[src/rtl/sar_adc_seq_pkg.sv]
// Shared types and helpers for the multi-channel SAR ADC sequencer.
// Channel-search helpers work on a fixed 64-bit mask, so up to 32 channels are supported.
package sar_adc_seq_pkg;

    typedef enum logic [1:0] {
        IDLE    = 2'd0,
        SAMPLE  = 2'd1,
        CONVERT = 2'd2,
        DONE    = 2'd3
    } state_t;

    localparam int PICK_MAX_W = 64;
    localparam int PICK_IDX_W = 6;

    typedef struct packed {
        logic                  found;
        logic [PICK_IDX_W-1:0] idx;
    } pick_t;

    function automatic int ch_w(input int n);
        return (n <= 2) ? 1 : $clog2(n);
    endfunction

    // Lowest set bit strictly above idx.
    function automatic pick_t lowest_above(input logic [PICK_MAX_W-1:0] mask, input int idx);
        pick_t r;
        r.found = 1'b0;
        r.idx   = '0;
        for (int i = PICK_MAX_W - 1; i >= 0; i--) begin
            if (mask[i] && (i > idx)) begin
                r.found = 1'b1;
                r.idx   = PICK_IDX_W'(i);
            end
        end
        return r;
    endfunction

endpackage

[src/rtl/sar_adc_seq_ch_pick.sv]
// Next-channel finder: searches {new mask, current mask} above the current channel, so one
// lookup covers both "next channel of this scan" and "first channel of a restarted scan".
module sar_ch_pick
    import sar_adc_seq_pkg::*;
#(
    parameter int NUM_CHANNELS = 4,
    parameter int CH_W         = ch_w(NUM_CHANNELS)
) (
    input  logic [NUM_CHANNELS-1:0] i_mask_cur,
    input  logic [NUM_CHANNELS-1:0] i_mask_new,
    input  logic [CH_W-1:0]         i_cur,
    output logic                    o_found,
    output logic                    o_wrap,
    output logic [CH_W-1:0]         o_ch
);

    logic [PICK_MAX_W-1:0] w_ext;
    pick_t                 w_pick;
    logic [PICK_IDX_W-1:0] w_idx_adj;

    always_comb begin
        w_ext = '0;
        w_ext[2*NUM_CHANNELS-1:0] = {i_mask_new, i_mask_cur};
        w_pick = lowest_above(w_ext, int'(i_cur));
        o_found = w_pick.found;
        o_wrap  = (w_pick.idx >= PICK_IDX_W'(NUM_CHANNELS));
        w_idx_adj = o_wrap ? (w_pick.idx - PICK_IDX_W'(NUM_CHANNELS)) : w_pick.idx;
        o_ch = CH_W'(w_idx_adj);
    end

endmodule

[src/rtl/sar_adc_seq.sv]
// Multi-channel SAR ADC sequencer with valid/ready result delivery and overrun flag.
// Optional comparator consistency check: define SAR_ADC_SEQ_COMP_CHECK_EN.
//   state   | meaning
//   IDLE    | waiting for start_i with a non-zero mask
//   SAMPLE  | sample switch closed on ch_sel_o for SAMPLE_CYCLES cycles
//   CONVERT | one bit decided per cycle, MSB first
//   DONE    | result loaded, pick next channel / restart / stop
module sar_adc_seq
    import sar_adc_seq_pkg::*;
#(
    parameter int RESOLUTION    = 8,
    parameter int NUM_CHANNELS  = 4,
    parameter int SAMPLE_CYCLES = 2,
    parameter int CH_W          = ch_w(NUM_CHANNELS)
) (
    input  logic                    clk_i,
    input  logic                    rst_ni,
    input  logic                    start_i,
    input  logic                    cont_i,
    input  logic [NUM_CHANNELS-1:0] ch_mask_i,
    input  logic                    comp_p_i,
    input  logic                    comp_n_i,
    output logic                    sample_o,
    output logic [CH_W-1:0]         ch_sel_o,
    output logic [RESOLUTION-1:0]   dac_p_o,
    output logic [RESOLUTION-1:0]   dac_n_o,
    output logic                    busy_o,
    output logic                    valid_o,
    input  logic                    ready_i,
    output logic [RESOLUTION-1:0]   result_o,
    output logic [CH_W-1:0]         result_ch_o,
    output logic                    overrun_o,
    output logic                    comp_err_o
);

    localparam int BIT_W = $clog2(RESOLUTION);
    localparam int CNT_W = (SAMPLE_CYCLES <= 1) ? 1 : $clog2(SAMPLE_CYCLES);

    state_t                  r_state;
    logic [NUM_CHANNELS-1:0] r_mask;
    logic [CH_W-1:0]         r_ch;
    logic [CNT_W-1:0]        r_cnt;
    logic [BIT_W-1:0]        r_bit;
    logic [RESOLUTION-1:0]   r_dac;
    logic                    r_sample;
    logic [RESOLUTION-1:0]   r_result;
    logic [CH_W-1:0]         r_result_ch;
    logic                    r_valid;
    logic                    r_overrun;
    logic                    r_comp_err;

    logic                    w_restart;
    logic [NUM_CHANNELS-1:0] w_pick_cur;
    logic [NUM_CHANNELS-1:0] w_pick_new;
    logic                    w_found;
    logic                    w_wrap;
    logic [CH_W-1:0]         w_pick_ch;
    logic                    w_decision;
    logic                    w_invalid;

`ifdef SAR_ADC_SEQ_COMP_CHECK_EN
    assign w_invalid  = (comp_p_i == comp_n_i);
    assign w_decision = comp_p_i & ~w_invalid;
`else
    logic w_unused_comp_n;
    assign w_unused_comp_n = comp_n_i;
    assign w_invalid  = 1'b0;
    assign w_decision = comp_p_i;
`endif

    assign w_restart  = cont_i | start_i;
    assign w_pick_cur = (r_state == DONE) ? r_mask : '0;
    assign w_pick_new = (((r_state == IDLE) && start_i) || ((r_state == DONE) && w_restart))
                        ? ch_mask_i : '0;

    sar_ch_pick #(
        .NUM_CHANNELS (NUM_CHANNELS),
        .CH_W         (CH_W)
    ) u_pick (
        .i_mask_cur (w_pick_cur),
        .i_mask_new (w_pick_new),
        .i_cur      (r_ch),
        .o_found    (w_found),
        .o_wrap     (w_wrap),
        .o_ch       (w_pick_ch)
    );

    always_ff @(posedge clk_i or negedge rst_ni) begin
        if (!rst_ni) begin
            r_state     <= IDLE;
            r_mask      <= '0;
            r_ch        <= '0;
            r_cnt       <= '0;
            r_bit       <= '0;
            r_dac       <= '0;
            r_sample    <= 1'b0;
            r_result    <= '0;
            r_result_ch <= '0;
            r_valid     <= 1'b0;
            r_overrun   <= 1'b0;
            r_comp_err  <= 1'b0;
        end else begin
            // A DONE load below overrides this, so the new result wins over a transfer.
            if (r_valid && ready_i) begin
                r_valid <= 1'b0;
            end
            case (r_state)
                IDLE: begin
                    if (w_found) begin
                        r_mask     <= ch_mask_i;
                        r_ch       <= w_pick_ch;
                        r_overrun  <= 1'b0;
                        r_comp_err <= 1'b0;
                        r_cnt      <= CNT_W'(SAMPLE_CYCLES - 1);
                        r_sample   <= 1'b1;
                        r_state    <= SAMPLE;
                    end
                end
                SAMPLE: begin
                    if (r_cnt == '0) begin
                        r_sample <= 1'b0;
                        r_dac    <= {1'b1, {(RESOLUTION-1){1'b0}}};
                        r_bit    <= BIT_W'(RESOLUTION - 1);
                        r_state  <= CONVERT;
                    end else begin
                        r_cnt <= r_cnt - CNT_W'(1);
                    end
                end
                CONVERT: begin
                    r_dac[r_bit] <= w_decision;
                    if (w_invalid) begin
                        r_comp_err <= 1'b1;
                    end
                    if (r_bit == '0) begin
                        r_state <= DONE;
                    end else begin
                        r_dac[r_bit - BIT_W'(1)] <= 1'b1;
                        r_bit <= r_bit - BIT_W'(1);
                    end
                end
                DONE: begin
                    r_result    <= r_dac;
                    r_result_ch <= r_ch;
                    r_valid     <= 1'b1;
                    r_dac       <= '0;
                    if (r_valid && !ready_i) begin
                        r_overrun <= 1'b1;
                    end
                    if (w_found) begin
                        if (w_wrap) begin
                            r_mask <= ch_mask_i;
                        end
                        r_ch     <= w_pick_ch;
                        r_cnt    <= CNT_W'(SAMPLE_CYCLES - 1);
                        r_sample <= 1'b1;
                        r_state  <= SAMPLE;
                    end else begin
                        if (w_restart) begin
                            r_mask <= ch_mask_i;
                        end
                        r_state <= IDLE;
                    end
                end
                default: r_state <= IDLE;
            endcase
        end
    end

    assign sample_o    = r_sample;
    assign ch_sel_o    = r_ch;
    assign dac_p_o     = r_dac;
    assign dac_n_o     = ~r_dac;
    assign busy_o      = (r_state != IDLE);
    assign valid_o     = r_valid;
    assign result_o    = r_result;
    assign result_ch_o = r_result_ch;
    assign overrun_o   = r_overrun;
    assign comp_err_o  = r_comp_err;

endmodule
[config.mk]
export PLATFORM = ihp-sg13g2
export DESIGN_NAME = sar_adc_seq
export DESIGN_NICKNAME = d
export VERILOG_FILES = /design/src/rtl/sar_adc_seq_pkg.sv /design/src/rtl/sar_adc_seq_ch_pick.sv /design/src/rtl/sar_adc_seq.sv
export SDC_FILE = /design/constraint.sdc
export NUM_CORES = 1
export LEC_CHECK = 0
export BUFFER_PORTS_ARGS = -buffer_cell sg13g2_buf_2
export CAP_MARGIN = 20
export CORE_ASPECT_RATIO = 0.75
export CORE_MARGIN = 20
export CORE_UTILIZATION = 57
export CTS_CLUSTER_SIZE = 7
export DETAILED_ROUTE_END_ITERATION = 7
export GPL_ROUTABILITY_DRIVEN = 0
export PLACE_DENSITY = 0.83
export SLEW_MARGIN = 20
export SYNTH_ARGS = -nofsm -noshare
export SYNTH_HDL_FRONTEND = slang
export SYNTH_SLANG_ARGS = --single-unit
[constraint.sdc]
create_clock -name clk_i -period 2.6 [get_ports clk_i]
set_input_delay 0.26 -clock clk_i [delete_from_list [all_inputs] [get_ports clk_i]]
set_output_delay 0.26 -clock clk_i [all_outputs]
set_load 0.01 [all_outputs]
[ihp-sg13g2_excerpts/config.mk]
# From ihp-sg13g2/config.mk (excerpt)
# A value set with ?= is a default, which the design's own settings replace.
export DONT_USE_CELLS += \
sg13g2_lgcp_1 \
sg13g2_sighold \
sg13g2_slgcp_1 \
sg13g2_dfrbp_2
export MIN_ROUTING_LAYER    ?= Metal2
export MAX_ROUTING_LAYER    ?= Metal5
[ihp-sg13g2_excerpts/tech.lef]
# From ihp-sg13g2/lef/sg13g2_tech.lef (excerpt)
LAYER Metal1
  TYPE ROUTING ;
  DIRECTION HORIZONTAL ;
  PITCH 0.42 ;
  WIDTH 0.16 ;
END Metal1
LAYER Metal2
  TYPE ROUTING ;
  DIRECTION VERTICAL ;
  PITCH 0.48 ;
  WIDTH 0.20 ;
END Metal2
LAYER Metal3
  TYPE ROUTING ;
  DIRECTION HORIZONTAL ;
  PITCH 0.42 ;
  WIDTH 0.20 ;
END Metal3
LAYER Metal4
  TYPE ROUTING ;
  DIRECTION VERTICAL ;
  PITCH 0.48 ;
  WIDTH 0.20 ;
END Metal4
LAYER Metal5
  TYPE ROUTING ;
  DIRECTION HORIZONTAL ;
  PITCH 0.42 ;
  WIDTH 0.20 ;
END Metal5
# From ihp-sg13g2/lef/sg13g2_stdcell.lef (excerpt)
SITE CoreSite
  CLASS CORE ;
  SIZE 0.48 BY 3.78 ;
END CoreSite
[ihp-sg13g2_excerpts/setRC.tcl]
# From ihp-sg13g2/setRC.tcl (excerpt)
# kohm/um and pF/um, for estimates until the routed wires are extracted.
set_layer_rc -layer Metal2 -resistance 2.53519E-03 -capacitance 1.69121E-04
set_layer_rc -layer Metal3 -resistance 1.54329E-03 -capacitance 1.82832E-04
set_layer_rc -layer Metal4 -resistance 6.31424E-04 -capacitance 1.66454E-04
set_layer_rc -layer Metal5 -resistance 6.84051E-04 -capacitance 8.57431E-05
set_wire_rc -signal -resistance 2.07259E-03 -capacitance 1.73072E-04
set_wire_rc -clock -resistance 2.48603E-03 -capacitance 1.44812E-04
[ihp-sg13g2_excerpts/cells.lib]
/* Parts of the Liberty data used for synthesis and timing (excerpt, values as in the source).
   Cells: for some kinds of gate, the type with the most total area after synthesis of run 1. It
   also covers part of the worst setup path after layout of run 1. Some of that path's arcs have
   their delay table, with only the index points near the path's slews and loads. Of an arc's
   conditions, only those that set its delay on the path are kept. Other cells, attributes and
   tables are omitted. */
/* ihp-sg13g2/lib/sg13g2_stdcell_typ_1p20V_25C.lib */
library (sg13g2_stdcell_typ_1p20V_25C) {
  delay_model : table_lookup;
  capacitive_load_unit (1,pf);
  leakage_power_unit : "1pW";
  time_unit : "1ns";
  voltage_unit : "1V";
  input_threshold_pct_fall : 50;
  input_threshold_pct_rise : 50;
  nom_temperature : 25;
  nom_voltage : 1.2;
  output_threshold_pct_fall : 50;
  output_threshold_pct_rise : 50;
  slew_lower_threshold_pct_fall : 20;
  slew_lower_threshold_pct_rise : 20;
  slew_upper_threshold_pct_fall : 80;
  slew_upper_threshold_pct_rise : 80;
  operating_conditions (sg13g2_stdcell_typ_1p20V_25C) {
    process : 1;
    temperature : 25;
    voltage : 1.2;
  }
  lu_table_template (TIMING_DELAY_7x7ds1) {
    variable_1 : input_net_transition;
    variable_2 : total_output_net_capacitance;
  }
  cell (sg13g2_a21oi_2) {
    area : 14.5152;
    pin (Y) {
      direction : "output";
      function : "!((A1*A2)+B1)";
      timing () {
        related_pin : "A2";
        timing_sense : negative_unate;
        timing_type : combinational;
        cell_rise (TIMING_DELAY_7x7ds1) {
          index_1 ("0.0186, 0.0966");
          index_2 ("0.001, 0.0468");
          values ( \
            "0.0509954, 0.185723", \
            "0.0785486, 0.218856" \
          );
        }
      }
    }
    pin (A1) {
      direction : "input";
      capacitance : 0.00581304;
    }
    pin (A2) {
      direction : "input";
      capacitance : 0.00608028;
    }
    pin (B1) {
      direction : "input";
      capacitance : 0.00564011;
    }
  }
  cell (sg13g2_and2_1) {
    area : 9.072;
    pin (X) {
      direction : "output";
      function : "(A*B)";
      timing () {
        related_pin : "A";
        timing_sense : positive_unate;
        timing_type : combinational;
        cell_rise (TIMING_DELAY_7x7ds1) {
          index_1 ("0.0966, 0.174");
          index_2 ("0.0234, 0.039");
          values ( \
            "0.168245, 0.211872", \
            "0.190195, 0.234048" \
          );
        }
      }
    }
    pin (A) {
      direction : "input";
      capacitance : 0.00254256;
    }
    pin (B) {
      direction : "input";
      capacitance : 0.00253612;
    }
  }
  cell (sg13g2_dfrbpq_1) {
    area : 48.9888;
    cell_leakage_power : 510.516;
    pin (Q) {
      direction : "output";
      function : "IQ";
    }
    pin (CLK) {
      direction : "input";
      capacitance : 0.00276968;
    }
    pin (D) {
      direction : "input";
      capacitance : 0.00141962;
    }
    pin (RESET_B) {
      direction : "input";
      capacitance : 0.00508666;
    }
    ff (IQ,IQN) {
      clear : "RESET_B'";
      clocked_on : "CLK";
      next_state : "D";
    }
  }
  cell (sg13g2_mux2_1) {
    area : 18.144;
    pin (X) {
      direction : "output";
      function : "(!S*A0)+(S*A1)";
      timing () {
        related_pin : "S";
        timing_sense : negative_unate;
        timing_type : combinational;
        when : "(A0 * !A1)";
        cell_fall (TIMING_DELAY_7x7ds1) {
          index_1 ("0.0966, 0.174");
          index_2 ("0.001, 0.0234");
          values ( \
            "0.171992, 0.237997", \
            "0.193266, 0.259153" \
          );
        }
      }
    }
    pin (A0) {
      direction : "input";
      capacitance : 0.00278055;
    }
    pin (A1) {
      direction : "input";
      capacitance : 0.00288461;
    }
    pin (S) {
      direction : "input";
      capacitance : 0.00505031;
    }
  }
  cell (sg13g2_nand2_1) {
    area : 7.2576;
    cell_leakage_power : 81.2456;
    pin (Y) {
      direction : "output";
      function : "!(A*B)";
    }
    pin (A) {
      direction : "input";
      capacitance : 0.00288593;
    }
    pin (B) {
      direction : "input";
      capacitance : 0.00297812;
    }
  }
  cell (sg13g2_nor2_2) {
    area : 10.8864;
    pin (Y) {
      direction : "output";
      function : "!(A+B)";
      timing () {
        related_pin : "A";
        timing_sense : negative_unate;
        timing_type : combinational;
        cell_fall (TIMING_DELAY_7x7ds1) {
          index_1 ("0.0186, 0.0966");
          index_2 ("0.001, 0.0234, 0.039");
          values ( \
            "0.0236448, 0.0508169, 0.0683908", \
            "0.0488899, 0.091966, 0.11369" \
          );
        }
      }
    }
    pin (A) {
      direction : "input";
      capacitance : 0.00580332;
    }
    pin (B) {
      direction : "input";
      capacitance : 0.00560432;
    }
  }
  cell (sg13g2_o21ai_1) {
    area : 9.072;
    cell_leakage_power : 126.64;
    pin (Y) {
      direction : "output";
      function : "!((A1+A2)*B1)";
    }
    pin (A1) {
      direction : "input";
      capacitance : 0.00337155;
    }
    pin (A2) {
      direction : "input";
      capacitance : 0.0033406;
    }
    pin (B1) {
      direction : "input";
      capacitance : 0.00320963;
    }
  }
}
; Word-level counts from Yosys, hierarchy flattened
; Cells that the tools add are included.
[totals]
romBits = 0
latchBits = 0
wordCells = 105
ramBits = 0
register_bits = 33
memories = 0
inputBits = 11
output_inout_bits = 33
[classes]
div = 0
bitwise = 3
n_lt_le_gt_ge = 8
addsub = 3
reduce_logical = 28
eq_ne = 11
multipliers = 0
mux = 41
n_shift = 0
[op_table]
columns = operator, n
row1 = two-way mux 7 bit, 7
row2 = two-way mux 4 bit, 6
row3 = one-hot mux 8 bit (3 select lines), 1
row4 = two-way mux 8 bit, 2
row5 = AND reduction 3 bit, 4
row6 = two-way mux 1 bit, 10
row7 = nonzero test 2 bit, 5
row8 = logical AND 1 bit, 9
row9 = bitwise mux 8 bit, 1
row10 = "< comparator 3 x 4 -> 1 bit, second input constant", 2
row11 = two-way mux 2 bit, 4
row12 = NOT 8 bit, 1
row13 = OR 8 bit, 1
row14 = one-hot mux 2 bit (4 select lines), 1
row15 = one-hot mux 4 bit (2 select lines), 1
row16 = demux 1 bit (select 3 bit), 2
row17 = "greater-or-equal comparator 3 x 1 -> 1 bit, second input constant", 2
row18 = "greater-or-equal comparator 6 x 3 -> 1 bit, second input constant", 1
row19 = two-way mux 3 bit, 2
row20 = "!= test 2 x 1 -> 1 bit, second input constant", 3
row21 = "!= test 2 bit, second input constant", 3
row22 = "!= test 3 x 2 -> 1 bit, second input constant", 2
row23 = one-hot mux 1 bit (2 select lines), 3
row24 = one-hot mux 3 bit (2 select lines), 1
row25 = other kinds (16), 20

; Depth between registers and ports, before layout
; Gate-level depths: netlist of run 1.
[depth]
word_depth = 15
depth_mapped = 6
depth_no_buf = 5

; Cells and area by module
; A second synthesis of run 1 with hierarchy kept.
[unflattened]
hier_cells = 198
hier_area_um2 = 3216.8
[by_module_without_submodules]
columns = module, instances, seq_area_each_um2, area_per_inst_um2, cells_each
row1 = sar_adc_seq, 1, 1616.6, 2984.5, 175
row2 = sar_ch_pick, 1, 0.0, 232.2, 23

; Worst setup path before layout of run 1
; No wires, ideal clock.
[synth_timing]
path_type = flip-flop to flip-flop
startpoint = reg r_state[1]
endpoint = reg r_mask[3]
arrival_ps = 930
slack_ps = 1549
setup_ps = 122
t_required_ps = 2478
path_stages_with_launch = 7
synth_period_minus_slack_ps = 1051
path_buffers = 1
cell_sequence = dfrbpq_1 > and2_1 > buf_8 > and4_2 > nor2_2 > a21oi_2 > mux2_1
[synth_between]
elab_chain_len = 14
word_cells_on_any_way = 25
classes_between = order compare: 1 / eq/ne: 4 / mux: 11 / reduce/logical: 9
[synth_rtl]
columns = element, line
row1 = start: declaration, sar_adc_seq.sv:39  ; state_t r_state;
row2 = start signal: assignment, sar_adc_seq.sv:90  ; r_state <= IDLE;
row3 = start signal: assignment, sar_adc_seq.sv:116  ; r_state <= SAMPLE;
row4 = start signal: assignment, sar_adc_seq.sv:124  ; r_state <= CONVERT;
row5 = equality test 2 bit or logical NOT 2 bit (tied branches), "sar_adc_seq.sv:72, sar_adc_seq.sv:73, sar_adc_seq.sv:107"
row6 = logical AND 1 bit, sar_adc_seq.sv:73  ; assign w_pick_new = (((r_state == IDLE) && start_i) || ((r_state == DONE) && w_restart))
row7 = logical OR 1 bit, sar_adc_seq.sv:73
row8 = two-way mux 4 bit, sar_adc_seq.sv:74  ; ? ch_mask_i : '0;
row9 = two-way mux 7 bit (7 in a row), sar_adc_seq_pkg.sv:30  ; if (mask[i] && (i > idx)) begin
row10 = greater-or-equal comparator 6 x 3 -> 1 bit, sar_adc_seq_ch_pick.sv:26  ; o_wrap = (w_pick.idx >= PICK_IDX_W'(NUM_CHANNELS));
row11 = != test 3 x 2 -> 1 bit (no source line), -
row12 = AND reduction 4 bit (no source line), -
row13 = end signal: assignment, sar_adc_seq.sv:110  ; r_mask <= ch_mask_i;
row14 = end signal: assignment, sar_adc_seq.sv:151  ; r_mask <= ch_mask_i;
row15 = end signal: assignment, sar_adc_seq.sv:159  ; r_mask <= ch_mask_i;
row16 = end: declaration, sar_adc_seq.sv:40  ; logic [NUM_CHANNELS-1:0] r_mask;
; Several ways; a longest one is shown, not always the timed one.
; A chain may end at the register's enable or synchronous reset.

; Worst setup path in the final report of run 1
; Same ends and word-level chain as after synthesis.

; The excerpt's cells in the synthesized netlist of run 1
[synth_cell_usage]
columns = lib_cell, n, area_um2
row1 = dfrbpq_1, 32, 1567.6
row2 = o21ai_1, 33, 299.4
row3 = nand2_1, 21, 152.4
row4 = mux2_1, 3, 54.4
row5 = nor2_2, 3, 32.7
row6 = and2_1, 2, 18.1
row7 = a21oi_2, 1, 14.5
row8 = types not in the excerpt (18), 92, 787.4
row9 = all cells, 187, 2926.6

; Cell delays on the worst setup path of the routed design of run 1
; Extracted parasitics: loads include the wires, and delays are computed at the effective capacitance, not at the whole load.
[layout_path_start]
path_type = flip-flop to flip-flop
launch_clock_arrival_ns = 0.2174
[layout_arcs]
columns = lib_cell, pins, edges, input_wire_delay_ns, input_slew_ns, fanout, load_pF, cell_delay_ns, out_arrival_ns
row1 = dfrbpq_1, CLK -> Q, rise -> rise, 0.0000, 0.0362, 7, 0.0299, 0.2480, 0.4654
row2 = and2_1, A -> X, rise -> rise, 0.0003, 0.1269, 8, 0.0333, 0.2044, 0.6701
row3 = and4_2, D -> X, rise -> rise, 0.0002, 0.1427, 4, 0.0213, 0.2536, 0.9240
row4 = nor2_2, A -> Y, rise -> fall, 0.0003, 0.0761, 1, 0.0063, 0.0515, 0.9757
row5 = a21oi_2, A2 -> Y, fall -> rise, 0.0000, 0.0314, 3, 0.0235, 0.1220, 1.0978
row6 = mux2_1, S -> X, rise -> fall, 0.0003, 0.1198, 1, 0.0050, 0.1900, 1.2881
[layout_path_end]
arrival_ns = 1.2881
t_required_ns = 2.7055
slack_ns = 1.4174

==> flow_summary.json, run 1 <==
{
  "htreeDepth": 3,
  "antenna_found_initial": 0,
  "r2r.worst_path.cells": 5,
  "fp.dieH_um": 102.1,
  "wl_metal3_mm": 2.689,
  "first_pass_iters": 4,
  "num_rows": 15,
  "diodes": 0,
  "pre_cts_slack_ns": 1.434,
  "wl_per_cell_um": 23.85,
  "ys_warn_count": 1,
  "p_leak_nw": 99.51,
  "p_per_area_nw_per_um2": 576.5,
  "ctsResizeCount": 0,
  "drv_slew": 0,
  "skew_ns": 0.005444,
  "synthCells": 187,
  "path_class": "register to register",
  "start_util_pct": 62.52,
  "dieArea_um2": 12530,
  "core_area_um2": 4681,
  "finalHoldViolCount": 0,
  "status": "finished clean",
  "ys_ff_latch": 32,
  "post_cts.repair.setup_buffers": 0,
  "synthDistinctLibCells": 25,
  "hold_path_class": "primary input to async pin",
  "fin_crit_ns": 1.183,
  "routed_via_density": 5.988,
  "netlist_area_um2": 2927,
  "cts_hold_buf": 0,
  "synth_area_leaders": "dfrbpq_1, o21ai_1, nand2_1",
  "io_buffers": 41,
  "slew_headroom_pct": 91.62,
  "setup_tns_ns": 0,
  "ios": 44,
  "setup_viol": 0,
  "dr.first_iter.drc_count": 110,
  "dpl_cell_area_um2": 3302,
  "maxCapViolations": 0,
  "die_w_um": 122.7,
  "cts_tree": "built",
  "syn-num-nets": 198,
  "hpwl_mm": 4.584,
  "final_cell_area_um2": 3433,
  "synthToLayoutAreaGrowth_pct": 17.30,
  "grt_max_degree": 9,
  "final_nets": 253,
  "numCtsBuffers": 9,
  "arrival_ns": 1.29,
  "crit_required_ns": 2.71,
  "grt-ovfl-total": 0,
  "cts.sinks": 32,
  "grt.total_usage_pct": 6.693,
  "grt_pass1_vias": 1469,
  "tightest_slew_ns": 0.2102,
  "clk_pin_slew_ns": 0.04,
  "grt_pass1_wl_mm": 9.172,
  "timing.final.crit_share_pct": 45.49,
  "yosys.area.top_type": "dfrbpq_1",
  "fin_ws_ns": 1.417,
  "start_kind": "register",
  "ys_seq_area_share_pct": 53.57,
  "wl_metal2_mm": 2.741,
  "metal4_length_um": 292,
  "ir_drop_v": 0.003677,
  "wl_mm": 5.723,
  "drtAntennaViolNets": 0,
  "critPathCaptureType": "register",
  "drc_errors": 0,
  "fmax_mhz": 845.6,
  "final_util_pct": 73.33,
  "clock_latency_ns": 0.22,
  "drv_fanout": 0,
  "nWellTaps": 0,
  "synth_top_area_share_pct": 53.57,
  "synth_area_per_cell_um2": 15.65,
  "rsz0062_at_grt": "no",
  "critical_path.max_fanout": 8,
  "root_buffer": "buf_4",
  "vias": 1437,
  "cts_buffer_depth": 2,
  "drive_gt1_share_pct": 22.92
}
## layout make-up
class	instances	area [um2]
clock buffers	9	130.6
fillers	217	1248
inverters	19	103.4
multi-input cells	127	1172
flip-flops and latches	32	1568
tie cells	1	7.258
repair buffers	52	451.8
## worst paths after layout
check / slack (ns) / endpoint / start
setup / recovery: 1.42 / r_mask[3] / r_state[1]
hold / removal: 0.24 / r_state[1] / rst_ni
setup reg to reg: 1.42 / r_mask[3] / r_state[1]
hold reg to reg: 0.28 / result_ch_o[1] / result_ch_o[1]
max in group asynchronous: 1.84 / dac_p_o[1] / rst_ni
min in group clk_i: 0.26 / r_mask[2] / ch_mask_i[2]
## state kept, by name, summed over array words and instances, names as in the netlist
signal,cells
ch_sel_o,2
r_mask,3
r_state,2
result_o,8
r_cnt,1
sample_o,1
result_ch_o,2
valid_o,1
dac_p_o,8
r_bit,3
overrun_o,1
## worst max-delay path, cell delays in order (launching register included)
cell and delay, ns:
dfrbpq_1 0.25, and2_1 0.20, and4_2 0.25, nor2_2 0.05, a21oi_2 0.12, mux2_1 0.19
## cells in the final DEF, fill, tap and decap left out
master and count:
buf_2 41, o21ai_1 33, dfrbpq_1 32, nand2_1 21, inv_1 19, nor2_1 13
buf_1 11, a21oi_1 10, nand3_1 10, buf_4 9, nor2b_1 7, nand2b_1 6
a21o_1 5, nor3_1 4, nor2_2 3, mux2_1 3, and2_1 2, nand3b_1 2
a22oi_1 2, or2_1 2, nor4_1 1, a221oi_1 1, and4_2 1, a21oi_2 1
tielo 1
## logic make-up after synthesis
logic type	synth area share, %
AND/OR/NAND/NOR	20.96
AO/OA/AOI/OAI	17.23
flip-flops	53.57
buffers and inverters	6.138
multiplexers	1.860
other	0.2480
## routing by layer
layer	global-route usage [%]	part of all wire [%]
Metal2	16.28	48
Metal3	10.97	47
Metal4	0.2240	5.1
Metal5	0	0
## Yosys cell counts
cell	number
a21o_1	5
a21oi_1	10
a21oi_2	1
a221oi_1	1
a22oi_1	2
and2_1	2
and4_2	1
buf_1	6
buf_2	1
buf_8	1
dfrbpq_1	32
inv_1	19
mux2_1	3
nand2_1	21
nand2b_1	6
nand3_1	10
nand3b_1	2
nor2_1	13
nor2_2	3
nor2b_1	7
nor3_1	4
nor4_1	1
o21ai_1	33
or2_1	2
tielo	1
## through the flow
| stage | hold WS [ns] | total power, mW | instances |
|---|---|---|---|
| after global routing | 0.2299 | 2.113 | 240 |
| after detailed placement | 0.2767 | 1.751 | 231 |
| after global placement | 0.2705 | 1.715 | 231 |
| after floorplan | 0.2877 | 1.482 | 187 |
| after CTS | 0.2382 | 1.987 | 240 |
| final | 0.2382 | 1.979 | 240 |
## where the power goes
group | total (mW) | internal, mW | switching, mW
logic | 0.698 | 0.289 | 0.409
clock network | 0.234 | 0.126 | 0.108
registers | 1.05 | 0.951 | 0.0950
Power figures use the tool's default switching activity.
==> inputs of run 2 (changes only) <==
--- a/config.mk
+++ b/config.mk
@@ -5,15 +5,16 @@
 export SDC_FILE = /design/constraint.sdc
 export NUM_CORES = 1
 export LEC_CHECK = 0
+export ABC_AREA = 1
 export BUFFER_PORTS_ARGS = -buffer_cell sg13g2_buf_2
 export CAP_MARGIN = 20
 export CORE_ASPECT_RATIO = 0.75
 export CORE_MARGIN = 20
-export CORE_UTILIZATION = 57
+export CORE_UTILIZATION = 48
 export CTS_CLUSTER_SIZE = 7
 export DETAILED_ROUTE_END_ITERATION = 7
 export GPL_ROUTABILITY_DRIVEN = 0
-export PLACE_DENSITY = 0.83
+export PLACE_DENSITY = 0.74
 export SLEW_MARGIN = 20
 export SYNTH_ARGS = -nofsm -noshare
 export SYNTH_HDL_FRONTEND = slang
==> constraint.sdc (replaced) <==
create_clock -name clk_i -period 1 [get_ports clk_i]
set_input_delay 0.1 -clock clk_i [delete_from_list [all_inputs] [get_ports clk_i]]
set_output_delay 0.1 -clock clk_i [all_outputs]
set_load 0.01 [all_outputs]
==> flow_summary.json, run 2 <==
{
  "clk_pin_slew_ns": 0.04,
  "final_nets": 267,
  "fin_crit_ns": 0.9941,
  "ys_warn_count": 1,
  "layout_common_cells": "buf_2, dfrbpq_1, nand2_1",
  "crit_required_ns": 1.10,
  "dp.cells": 239,
  "cpMostUsedCell": "nand2_2",
  "drc_errors": 0,
  "start_kind": "register",
  "p_per_area_nw_per_um2": 1515,
  "fillers": 296,
  "status": "finished clean",
  "finalHoldViolCount": 0,
  "arrival_ns": 1.10,
  "ys_ff_latch": 32,
  "wl_metal3_mm": 2.741,
  "numCtsBuffers": 9,
  "wl_per_cell_um": 22.30,
  "vias": 1378,
  "synthToLayoutAreaGrowth_pct": 23.07,
  "tightest_slew_ns": 0.2370,
  "p_leak_nw": 132.2,
  "path_class": "register to register",
  "regToRegSetupSlack_ns": 0.006,
  "clock_latency_ns": 0.22,
  "dr.first_iter.drc_count": 44,
  "ir_drop_v": 0.01229,
  "hpwl_mm": 4.417,
  "nWellTaps": 0,
  "hold_path_class": "primary input to register",
  "synth_ff_type": "dfrbpq_1",
  "yosys-top-cells-count": "nand2_1, dfrbpq_1, inv_1, o21ai_1, a21oi_1",
  "hold_slack_ns": 0.04873,
  "drv_slew": 0,
  "grt.total_usage_pct": 5.812,
  "slew_headroom_pct": 90.55,
  "yosys.area.top_type": "dfrbpq_1",
  "synth_area_leaders": "dfrbpq_1, nand2_1, o21ai_1",
  "worst-path-buf-inv": 1,
  "root_buffer": "buf_4",
  "cts_tree": "built",
  "ys_seq_area_share_pct": 55.21,
  "wl_mm": 5.663,
  "diodes": 0,
  "num_rows": 16,
  "start_util_pct": 53.16,
  "maxCapViolations": 0,
  "rsz0062_at_grt": "yes",
  "wl_metal2_mm": 2.860,
  "layout_commonest_cell": "buf_2",
  "grt_pass1_vias": 1445,
  "synthCells": 189,
  "antenna_found_initial": 0,
  "die_w_um": 128.8,
  "critical-path-top-delay-family": "simple AND/OR/NAND/NOR gates",
  "timing.final.crit_share_pct": 99.41,
  "metal4_length_um": 62,
  "path_cells": "nand2_2 > buf_1 > nand2_2 > nand3_1 > nand2_2 > nand2_2 > nand2_2 > nand2_2 > nand2_2",
  "cts.sinks": 32,
  "first_pass_iters": 4,
  "grt_pass1_wl_mm": 8.539,
  "core_area_um2": 5342,
  "fp.dieH_um": 106.6,
  "cts_hold_buf": 0,
  "cts_buffer_depth": 2,
  "critPathCaptureType": "register",
  "synthDistinctLibCells": 22,
  "setup_viol": 0,
  "fmax_mhz": 1006,
  "routed_via_density": 5.425,
  "io_buffers": 41,
  "synth_top_area_share_pct": 55.21,
  "finalNonFillerCells": 254,
  "drtAntennaViolNets": 0,
  "setup_tns_ns": 0,
  "drv_fanout": 0,
  "ios": 44,
  "netlist_area_um2": 2840,
  "synth.most_common_cell": "nand2_1",
  "cp_slowest_cell": "dfrbpq_2",
  "slowest_delay_ns": 0.21,
  "grt_max_degree": 9,
  "syn-num-nets": 200,
  "skew_ns": 0.005038,
  "htreeDepth": 3,
  "dieArea_um2": 13730,
  "critical_path.max_fanout": 6,
  "grt-ovfl-total": 0,
  "drive_gt1_share_pct": 29.92,
  "synth_area_per_cell_um2": 15.02
}
## run 2: timing repair
item	CTS	global route
gates resized for setup	2	11
setup buffers	2	4
setup endpoints to repair	3	7
cloned	0	0
pin swaps	1	6
## run 2: path summary, 6_finish.rpt
kind,start,end,cells after the start
max,r_state[1],r_mask[1],9
min,ch_mask_i[1],r_mask[1],3
max reg2reg,r_state[1],r_mask[1],9
min reg2reg,result_o[3],result_o[3],2
max in group asynchronous,rst_ni,r_bit[2],2
min in group asynchronous,rst_ni,overrun_o,1
## run 2: cell type report
| type | count | area, um2 | share of cell area [%] |
|---|---|---|---|
| Inverter | 29 | 163.3 | 4.673 |
| Sequential cell | 32 | 1571 | 44.96 |
| Timing Repair Buffer | 59 | 504.4 | 14.43 |
| Clock buffer | 9 | 130.6 | 3.738 |
| Tie cell | 1 | 7.258 | 0.2077 |
| Multi-Input combinational cell | 124 | 1118 | 31.98 |
## run 2: stage by stage
step | worst slack, ns | area, um2 | total power, mW | util, %
floorplan | 0.1415 | 2840 | 3.829 | -
detailed placement | -0.002420 | 3275 | 4.552 | 61.31
finish | 0.005909 | 3495 | 5.295 | 65.42
CTS | 0.01795 | 3424 | 5.215 | 64.10
global route | -0.05432 | 3495 | 5.630 | 65.42
global placement | 0.05906 | 3275 | 4.518 | 61.31
## run 2: layer usage
| metal | global-route usage [%] | vias up | part of all wire (%) |
|---|---|---|---|
| Metal5 | 0 | - | 0 |
| Metal2 | 13.23 | 604 | 51 |
| Metal3 | 10.33 | 12 | 48 |
| Metal4 | 0 | 0 | 1.1 |
| Metal1 | - | 762 | - |
## run 2: cell families (layout without fill, tap and decap cells)
family                 after synthesis  in the layout  share of synthesized area (%)
buffers and inverters               32             97                          6.582
AND/OR/NAND/NOR                     81             81                          23.71
other                                1              1                         0.2556
multiplexers                         1              1                         0.6390
AO/OA/AOI/OAI                       42             42                          13.61
flip-flops                          32             32                          55.21
## run 2: worst register-to-register path: cells and delay by family, from the launching register on
kind,cells,stage delay (ns)
buffers and inverters,1,0.10
flip-flops,1,0.21
AND/OR/NAND/NOR,8,0.56
## run 2: report_power, final
group	internal [mW]	total (mW)	switching [mW]
Combinational	0.779	1.93	1.15
Sequential	2.51	2.75	0.241
Clock	0.328	0.612	0.284
Total	3.62	5.30	1.68
==> inputs of run 3 (changes only) <==
--- a/config.mk
+++ b/config.mk
@@ -14,7 +14,7 @@
 export CTS_CLUSTER_SIZE = 7
 export DETAILED_ROUTE_END_ITERATION = 7
 export GPL_ROUTABILITY_DRIVEN = 0
-export PLACE_DENSITY = 0.74
+export PLACE_DENSITY = 0.89
 export SLEW_MARGIN = 20
 export SYNTH_ARGS = -nofsm -noshare
 export SYNTH_HDL_FRONTEND = slang
==> flow_summary.json, run 3 (synthesized netlist as in run 2, its figures left out) <==
{
  "num_rows": 16,
  "drv_fanout": 0,
  "cts_buffer_depth": 2,
  "vias": 1399,
  "timing.final.crit_share_pct": 96.55,
  "start_util_pct": 53.16,
  "grt.total_usage_pct": 5.759,
  "die_w_um": 128.8,
  "pre_cts_slack_ns": 0.008490,
  "start_kind": "register",
  "slew_headroom_pct": 91.55,
  "grt_pass1_wl_mm": 8.740,
  "wl_mm": 5.398,
  "crit_required_ns": 1.10,
  "critical_path.max_fanout": 6,
  "fp.dieH_um": 106.6,
  "first_pass_iters": 4,
  "cp_slowest_cell": "dfrbpq_2",
  "hold_path_class": "primary input to register",
  "final_nets": 263,
  "setup_viol": 0,
  "slowest_delay_ns": 0.20,
  "tightest_slew_ns": 0.2119,
  "diodes": 0,
  "drc_errors": 0,
  "rsz0062_at_grt": "yes",
  "p_leak_nw": 139.8,
  "synthToLayoutAreaGrowth_pct": 20.83,
  "hpwl_mm": 4.342,
  "grt_max_degree": 9,
  "htreeDepth": 3,
  "setup_tns_ns": 0,
  "fin_ws_ns": 0.03448,
  "metal4_length_um": 51,
  "wl_metal3_mm": 2.431,
  "p_per_area_nw_per_um2": 1514,
  "drv_slew": 0,
  "wl_metal2_mm": 2.908,
  "worst-path-buf-inv": 0,
  "core_area_um2": 5342,
  "dp.cells": 239,
  "critical-path-top-delay-family": "simple AND/OR/NAND/NOR gates",
  "nWellTaps": 0,
  "ios": 44,
  "cts_tree": "built",
  "finalHoldViolCount": 0,
  "layout_common_cells": "buf_2, nand2_1, dfrbpq_1",
  "arrival_ns": 1.06,
  "dieArea_um2": 13730,
  "clk_pin_slew_ns": 0.04,
  "finalNonFillerCells": 250,
  "ir_drop_v": 0.01428,
  "wl_per_cell_um": 21.59,
  "fmax_mhz": 1036,
  "io_buffers": 41,
  "numCtsBuffers": 9,
  "fin_crit_ns": 0.9655,
  "critPathCaptureType": "register",
  "layout_commonest_cell": "buf_2",
  "cts_hold_buf": 0,
  "hold_slack_ns": 0.06318,
  "dr.first_iter.drc_count": 82,
  "cpMostUsedCell": "nand2_2",
  "grt_pass1_vias": 1449,
  "root_buffer": "buf_4",
  "clock_latency_ns": 0.21,
  "routed_via_density": 5.596,
  "drive_gt1_share_pct": 27.20,
  "path_class": "register to register",
  "drtAntennaViolNets": 0,
  "maxCapViolations": 0,
  "cts.sinks": 32,
  "grt-ovfl-total": 0,
  "skew_ns": 0.004697,
  "path_cells": "nand2_2 > nor2_2 > nand2_2 > nor2b_2 > nand2_2 > nand2_2 > nand2_2 > nand2_1 > nand2_1",
  "status": "finished clean",
  "antenna_found_initial": 0
}
## run 3: tightest hold or removal path, cell delays in order
cell and delay, ns:
buf_2 0.06, nand2_1 0.04, nand2_1 0.04
## run 3: layout make-up
cell class / instances / area [um2]
flip-flops and latches: 32 / 1571
inverters: 29 / 163.3
multi-input cells: 124 / 1081
tie cells: 1 / 7.258
repair buffers: 55 / 477.2
fillers: 272 / 1911
clock buffers: 9 / 130.6
## run 3: timing repair
item / 4_1_cts / 5_1_grt
endpoints found under the setup margin: 3 / 18
pin swaps: 1 / 2
setup buffers: 1 / 1
resized for setup: 1 / 3
## run 3: report_power, final
part           internal [mW]  switching (mW)  total (mW)
combinational          0.732            1.11        1.84
clock                  0.328           0.275       0.603
sequential              2.51           0.238        2.75
## run 3: through the flow
stage,area (um2),power [mW],util [%]
after global placement,3277,4.492,61.35
after floorplan,2840,3.829,-
after CTS,3417,5.196,63.96
final,3431,5.193,64.23
after detailed placement,3277,4.566,61.35
after global routing,3431,5.550,64.23
## run 3: final timing paths
path	from	to	slack [ns]	cells after the start
setup / recovery	r_state[0]	r_mask[2]	0.03	9
hold / removal	ch_mask_i[1]	r_mask[1]	0.06	3
setup reg to reg	r_state[0]	r_mask[2]	0.03	9
hold reg to reg	result_o[3]	result_o[3]	0.29	2
max in group asynchronous	rst_ni	result_o[1]	0.55	3
min in group asynchronous	rst_ni	dac_p_o[2]	0.13	1
## run 3: metal layers
layer   global-route usage, %  part of all wire (%)
Metal2                  14.14                    54
Metal3                  9.456                    45
Metal4                      0                  0.94
Metal5                      0                  0.11
